File: config.mk
export PLATFORM = ihp-sg13g2
export DESIGN_NAME = read_sched
export DESIGN_NICKNAME = d
export VERILOG_FILES = /design/src/rtl/read_sched.sv
export SDC_FILE = /design/constraint.sdc
export NUM_CORES = 1
export LEC_CHECK = 0
export BUFFER_PORTS_ARGS = -buffer_cell sg13g2_buf_1
export CORE_MARGIN = 22
export CORE_UTILIZATION = 40
export DETAILED_ROUTE_END_ITERATION = 7
export PLACE_DENSITY = 0.68
export SETUP_SLACK_MARGIN = 0.3
export SLEW_MARGIN = 20
export SYNTH_ARGS = -nofsm -noshare
export SYNTH_HDL_FRONTEND = slang
export SYNTH_SLANG_ARGS = --single-unit
File: constraint.sdc
create_clock -name clk -period 1.4 [get_ports clk]
set_clock_uncertainty 0.05 [all_clocks]
set_input_delay 0.07 -clock clk [delete_from_list [all_inputs] [get_ports clk]]
set_output_delay 0.07 -clock clk [all_outputs]
set_load 0.01 [all_outputs]
File: src/rtl/read_sched.sv
// rtl/read_sched.sv - two-bank ping-pong RAM read scheduler with per-bank release handshake
module read_sched #(
    parameter int SIZE   = 8,
    parameter bit STRICT = 1'b1
) (
    input  logic            clk,
    input  logic            rst,
    input  logic [1:0]      status_vld,
    input  logic [SIZE-1:0] r_data,
    input  logic            dout_rdy,
    output logic            r_addr,
    output logic            r_en,
    output logic [SIZE-1:0] dout,
    output logic            dout_vld,
    output logic [1:0]      r_done,
    output logic [7:0]      rd_cnt
);

    typedef enum logic [2:0] {
        ST_IDLE,
        ST_RD,
        ST_WAIT,
        ST_OUT,
        ST_REL
    } state_t;

    state_t          state_q, state_d;
    logic            rd_ptr_q, rd_ptr_d;
    logic            bank_q, bank_d;
    logic [SIZE-1:0] dout_q, dout_d;
    logic            dout_vld_q, dout_vld_d;
    logic [7:0]      rd_cnt_q, rd_cnt_d;
    logic            other_bank;

    assign other_bank = ~rd_ptr_q;

    // State and datapath registers; reset may land in the middle of any read
    always_ff @(posedge clk or posedge rst) begin
        if (rst) begin
            state_q    <= ST_IDLE;
            rd_ptr_q   <= 1'b0;
            bank_q     <= 1'b0;
            dout_q     <= '0;
            dout_vld_q <= 1'b0;
            rd_cnt_q   <= 8'd0;
        end else begin
            state_q    <= state_d;
            rd_ptr_q   <= rd_ptr_d;
            bank_q     <= bank_d;
            dout_q     <= dout_d;
            dout_vld_q <= dout_vld_d;
            rd_cnt_q   <= rd_cnt_d;
        end
    end

    // Next-state logic: pick a bank, read it, present the word, then hold release until the writer clears it
    always_comb begin
        state_d    = state_q;
        rd_ptr_d   = rd_ptr_q;
        bank_d     = bank_q;
        dout_d     = dout_q;
        dout_vld_d = dout_vld_q;
        rd_cnt_d   = rd_cnt_q;
        case (state_q)
            ST_IDLE: begin
                // The expected bank always wins, so both-valid serves rd_ptr first in either mode
                if (status_vld[rd_ptr_q]) begin
                    bank_d  = rd_ptr_q;
                    state_d = ST_RD;
                end else if (!STRICT && status_vld[other_bank]) begin
                    bank_d  = other_bank;
                    state_d = ST_RD;
                end
            end
            ST_RD: begin
                state_d = ST_WAIT;
            end
            ST_WAIT: begin
                dout_d     = r_data;
                dout_vld_d = 1'b1;
                state_d    = ST_OUT;
            end
            ST_OUT: begin
                if (dout_rdy) begin
                    dout_vld_d = 1'b0;
                    state_d    = ST_REL;
                end
            end
            ST_REL: begin
                // The writer may ignore r_done while busy, so keep it up until its flag is seen low
                if (!status_vld[bank_q]) begin
                    rd_ptr_d = ~bank_q;
                    rd_cnt_d = rd_cnt_q + 8'd1;
                    state_d  = ST_IDLE;
                end
            end
            default: begin
                state_d = ST_IDLE;
            end
        endcase
    end

    assign r_en     = (state_q == ST_RD);
    assign r_addr   = bank_q;
    assign dout     = dout_q;
    assign dout_vld = dout_vld_q;
    assign r_done   = (state_q == ST_REL) ? (bank_q ? 2'b10 : 2'b01) : 2'b00;
    assign rd_cnt   = rd_cnt_q;

endmodule

* Yosys cells after proc, flatten, opt, wreduce, memory -nomap -nowiden
Index checks and enable logic that the tools add are counted. W data, S select, Z words.
Storage, ports and cells: output and inout bits 21, RAM bits 0, register bits after elaboration 22, memories kept 0, word-level logic and storage cells 36, bits in latches 0, ROM bits 0
Operators by class: div/mod/pow operators 0, reductions and logical operators 6, equal/unequal tests 7, shift operators 0, $lt $le $gt $ge 2, $mul 0, add/sub/neg operators 1, bitwise operators 2, mux-type cells 12
Operator list (number):
- $pmux W3 S5 | 1
- $mux W3 | 3
- $add A8 B1 Y8 const B | 1
- $eq A3 B2 Y1 const B | 2
- $ne A2 B2 Y1 const B | 3
- $reduce_and A2 Y1 | 3
- $mux W1 | 5
- $lt A1 B2 Y1 const B | 2
- $mux W2 | 2
- $eq A3 B1 Y1 const B | 1
- $eq A3 B3 Y1 const B | 1
- $logic_not A3 Y1 | 1
- $reduce_and A3 Y1 | 1
- $not A1 Y1 | 2
- $pmux W1 S2 | 1
- $reduce_bool A2 Y1 | 1

* Longest topological paths before layout
Gate-level depths: netlist of run 1.
depth in word-level cells 4, gate-level depth with buffers 5

* Worst setup path after synthesis of run 1
OpenSTA, ideal clock, no wires.
kind flip-flop to flip-flop, start point register bank_q (netlist: r_addr), end point register rd_cnt_q[3] (netlist: rd_cnt[3]), cell stages (with the launch flop) 5, slack 0.242 ns, data arrival time 0.985 ns, required time 1.226 ns, path through dfrbpq_1 > mux2_2 > nor4_2 > and4_1 > xor2_1
On the way: longest elaborated chain between the ends 4
RTL lines:
- start: declaration | line 29 | logic bank_q, bank_d;
- start signal: assignment | line 49 | bank_q <= bank_d;
- $mux W1 (not written as such) (2 in series) | line 91 | if (!status_vld[bank_q]) begin
- $not A1 Y1 (no line)
- $reduce_and A2 Y1 (no line)
- end signal: assignment | line 52 | rd_cnt_q <= rd_cnt_d;
- end: declaration | line 32 | logic [7:0] rd_cnt_q, rd_cnt_d;
No other way between the ends. The select of a mux whose other input is x is not followed. A chain may end at the register's enable or synchronous reset.

* Final worst setup path of run 1
start point register bank_q (netlist: r_addr), end point register rd_cnt_q[7] (netlist: rd_cnt[7])
The elaborated chain is that of the path after synthesis.

==> out/qor.yml, run 1 <==
outcome: "finished, final reports clean"
io_pins: 34
cts_buffer_depth: 2
initialDrtViolationCount: 36
htreeDepth: 2
hold_viol_final: 0
period_share_pct: 76.3
setup_viol: 0
cts_tree: "done"
cts_sinks: 22
antenna_found_initial: 0
synth_comb_area_leader: "simple AND/OR/NAND/NOR gates"
cts_buffers: 5
track_usage_pct: 4.04
wl_metal4_um: 24
synth.area.mux_share_pct: 9.47
path_cells: "mux2_2 > nor4_2 > buf_8 > nand4_1 > xnor2_1"
ys_seq_area_share_pct: 61.8
finalNetCount: 147
drt_first_pass_iters: 4
end_kind: "register"
ant_nets: 0
num_tap_cells: 0
min_period_ns: 1.07
setup_tns_ns: 0
die_w_um: 110
grt_max_degree: 9
vias: 746
drv_fanout: 0
grt_pass1_wl_um: 5160
place_congestion: 0.543
critPathBufInv: 1
cp_slowest_cell: "dfrbpq_2"
tightest_slew_ns: 0.164
grt_pass1_vias: 782
slew_headroom_pct: 93.5
metal2Wirelength_um: 1620
worst_ep_required_time_ns: 1.43
clk_latency_ns: 0.20
num_rows: 17
area_growth_pct: 27.4
cp-start-kind: "register"
clock-root-buffer: "buf_2"
crit_fanout: 8
insertedDiodeCount: 0
worstPathArrival_ns: 1.10
synth_cell_type_count: 22
ys_warn_count: 1
maxCapViolCount: 0
metal3_length_um: 1590
cp_top_family: "simple AND/OR/NAND/NOR gates"
criticalPathCategory: "register to register"
final_common_cell: "buf_1"
hold_path_class: "input port to register"
layout_common_cells: "buf_1 (40), dfrbpq_1 (19), nand2_1 (8), mux2_1 (8)"
fmax_mhz: 936
ir_worst_vdd_uv: 4150
synth_area_um2: 1740
die_area_um2: 12100
overflow: 0
drive_gt1_share_pct: 11.1
io_buffers: 33
initial_utilization_pct: 41.3
power_density_nw_per_um2: 922
netlist_instances: 81
via_per_inst: 5.53
routed_wl_um: 3230
dp_hpwl_um: 2530
power.leakage_nw: 136
syn_avg_cell_area_um2: 21.5
clk_pin_slew_ns: 0.07
yosys.area_share.simple_pct: 15.2
drc: 0
synth_compound_area_share_pct: 4.99
wire_per_inst_um: 23.9
die_h_um: 110
rsz0062_at_grt: "true"
holdWs_ns: 0.00921
coreArea_um2: 4230
yosys.area_share.xor_xnor_pct: 6.66
ys_ff_latch: 22
synth_nets: 94
slew_viol_final: 0
crit_path_max_incr_delay_ns: 0.23
[state kept, by name (all words and copies together), names as in the netlist]
| name | flops |
|---|---|
| dout | 8 |
| rd_cnt | 8 |
| state_q | 3 |
| dout_vld | 1 |
| r_addr | 1 |
| rd_ptr_q | 1 |
[power by group]
group / total, mW / switching (mW) / internal, mW
sequential: 1.31 / 0.137 / 1.18
clock: 0.215 / 0.131 / 0.0835
combinational: 0.519 / 0.242 / 0.277
[worst paths after layout]
kind / from / endpoint / slack (ns) / cells after the start
max: r_addr / rd_cnt[7] / 0.33 / 5
min: r_data[1] / dout[1] / 0.009 / 2
max reg2reg: r_addr / rd_cnt[7] / 0.33 / 5
min reg2reg: rd_cnt[6] / rd_cnt[6] / 0.25 / 1
max in group asynchronous: rst / dout[7] / 0.84 / 4
min in group asynchronous: rst / dout[6] / 0.04 / 2
[routing by layer]
| layer | global-route usage, % | up-vias | part of all wire [%] |
|---|---|---|---|
| Metal1 | - | 404 | - |
| Metal2 | 9.73 | 336 | 50 |
| Metal3 | 6.78 | 6 | 49 |
| Metal4 | 0 | 0 | 0.74 |
| Metal5 | 0 | - | 0 |
[final cells by class]
class,instances,area [um2]
clock buffer,6,52.6
clock inverter,2,10.9
fill,239,2000
inverter,4,23.6
multi-input combinational,54,637
sequential,22,1080
timing repair buffer,47,414
[cells by family after synthesis]
family / Yosys count
buf+inv: 5
flops: 22
simple gates: 28
xor+xnor: 8
compound gates: 9
mux: 9
[through the flow]
step	setup slack (ns)	cells	power (mW)	cell area (um2)	util [%]
2_1_floorplan	0.277	81	1.62	1750	-
3_3_place_gp	0.223	118	1.81	2010	47.6
3_5_place_dp	0.177	118	1.82	2010	47.6
4_1_cts	0.303	129	2.04	2130	50.5
5_1_grt	0.281	135	2.18	2220	52.6
6_report	0.331	135	2.05	2220	52.6
[synth_stat cells (all sizes together)]
cell / n / area (um2)
dfrbpq: 22 / 1080
mux2: 9 / 165
nand2: 8 / 58.1
xnor2: 6 / 87.1
nor2: 5 / 39.9
inv: 4 / 23.6
o21ai: 4 / 36.3
a21oi: 3 / 27.2
and2: 3 / 27.2
nand3: 3 / 27.2
nor3: 3 / 27.2
and4: 2 / 29.0
nand4: 2 / 21.8
xor2: 2 / 29.0
a21o: 1 / 12.7
a22oi: 1 / 10.8
and3: 1 / 12.7
buf: 1 / 9.07
nor4: 1 / 21.8
[worst register-to-register path: stages (launching register included)]
cell      delay [ns]
dfrbpq_2        0.23
mux2_2          0.19
nor4_2          0.12
buf_8           0.12
nand4_1         0.12
xnor2_1         0.12
[timing repair]
action / in CTS / in global routing
setup buffers: 1 / 2
setup endpoints to repair: 7 / 14
pin swaps: 1 / 0
hold endpoints to repair: 2 / 4
resized for setup: 0 / 4
hold buffers: 2 / 4
Note: power is estimated with default switching activity, not from simulation.
==> run 2, diff against run 1 <==
clock period = 1 ns   (was 1.4 ns; I/O delays follow)
==> run 2 against run 1 <==
Against the previous run:
- the run now ends with negative setup slack unresolved
- core utilization grew 7.3 points
- hold slack lost 0.0017 ns
- register-to-register slack lost 0.41 ns
- design area grew 14%
- clock power grew 40%
- final cell count grew 14%
- sequential cell count is the same
- critical endpoint is now rd_cnt[6]
- largest power group unchanged
==> out/qor.yml, run 2 (synthesis results as in run 1) <==
outcome: "finished with violations"
violations: "negative setup slack"
num_rows: 17
die_h_um: 110
hold_viol_final: 0
place_congestion: 0.536
slew_viol_final: 0
wl_metal4_um: 35
tightest_slew_ns: 0.197
overflow: 0
fmax_mhz: 927
seq_power_share_pct: 55.6
period_share_pct: 108
layout_common_cells: "buf_1 (45), dfrbpq_1 (16), buf_2 (13), mux2_1 (8), dlygate4sd3_1 (7)"
worst_ep_required_time_ns: 1.03
setup_ws_ns: -0.0788
cp-start-kind: "register"
htreeDepth: 2
routed_wl_um: 3840
via_per_inst: 5.47
clock-root-buffer: "buf_2"
insertedDiodeCount: 0
comb_power_share_pct: 35.2
final_common_cell: "buf_1"
cts_sinks: 22
p_switching_mw: 0.847
setup_tns_ns: -0.405
finalNetCount: 166
num_tap_cells: 0
drive_gt1_share_pct: 27.3
p_clk_share_pct: 9.3
die_area_um2: 12100
stdcell_count: 154
track_usage_pct: 4.15
power.share.switching_pct: 26.0
final_cell_area_um2: 2530
ant_nets: 0
pre_cts_slack_ns: -0.0616
grt_max_degree: 9
power_density_nw_per_um2: 1290
initial_utilization_pct: 41.3
slew_headroom_pct: 92.1
wire_per_inst_um: 25.0
min_period_ns: 1.08
placed_area_um2: 2070
power_mw: 3.26
maxCapViolCount: 0
area_growth_pct: 45.0
grt_pass1_wl_um: 5440
grt_pass1_vias: 863
metal2Wirelength_um: 2180
post-route-util_pct: 59.8
ir_worst_vdd_uv: 9290
worstPathArrival_ns: 1.11
clk_pin_slew_ns: 0.07
dp.cells: 121
num-fill-cells: 225
initialDrtViolationCount: 41
criticalPathCategory: "register to register"
end_kind: "register"
crit_fanout: 7
power.leakage_nw: 124
hold_path_class: "input port to register"
drc: 0
cts_buffers: 5
cts_buffer_depth: 2
internal_power_mw: 2.42
drv_fanout: 0
antenna_found_initial: 0
vias: 842
cts_tree: "done"
io_pins: 34
clk_latency_ns: 0.19
coreArea_um2: 4230
holdWs_ns: 0.00755
metal3_length_um: 1620
setup_viol: 8
die_w_um: 110
drt_first_pass_iters: 4
rsz0062_at_grt: "true"
io_buffers: 33
dp_hpwl_um: 2520
## run 2: cell types whose count changed in the layout (fill, tap and decap cells not counted), moves of 3 or more
cell      change
buf_1         +5
dfrbpq_1      -3
nand2_1       -5
nand2_2       +5
buf_8         +5
nor3_1        -3
buf_2         +7
nor3_2        +3
dfrbpq_2      +3
## run 2: cell type report
type	instances	area, um2	share of cell area [%]
clock buffer	6	52.6	2.08
clock inverter	2	10.9	0.431
inverter	4	25.4	1.01
multi-input combinational	54	688	27.2
sequential	22	1090	43.1
timing repair buffer	66	662	26.2
## run 2: worst max-delay path: stages (launching register included)
cell	delay, ns
dfrbpq_2	0.21
mux2_2	0.19
nor4_2	0.09
buf_2	0.14
buf_1	0.08
nand4_1	0.10
xnor2_1	0.11
## run 2: path summary, 6_finish.rpt
kind                            from    endpoint  slack (ns)  depth (start not counted)
min in group asynchronous        rst   rd_cnt[4]        0.16                          2
setup reg to reg              r_addr   rd_cnt[6]       -0.08                          6
max in group asynchronous        rst  state_q[0]        0.53                          3
hold reg to reg            rd_cnt[7]   rd_cnt[7]        0.24                          1
setup / recovery              r_addr   rd_cnt[6]       -0.08                          6
hold / removal             r_data[4]     dout[4]       0.008                          2
## run 2: metal layers
layer	track usage (%)	up-vias	share of wire, %
Metal1	-	443	-
Metal2	10.5	393	57
Metal3	6.58	6	42
Metal4	0	0	0.91
Metal5	0	-	0
## run 2: what timing repair did
action / CTS / global route
setup endpoints to repair: 26 / 29
hold endpoints to repair: 6 / 1
hold buffers: 6 / 1
setup buffers: 5 / 13
pin swaps: 2 / 11
gates resized for setup: 10 / 20
## run 2: power by group through the flow
stage | clock [mW] | sequential [mW] | combinational [mW]
6_report | 0.302 | 1.81 | 1.15
5_1_grt | 0.342 | 1.84 | 1.26
4_1_cts | 0.312 | 1.80 | 0.908
3_5_place_dp | 0 | 1.82 | 0.808
3_3_place_gp | 0 | 1.81 | 0.801
2_1_floorplan | 0 | 1.86 | 0.451
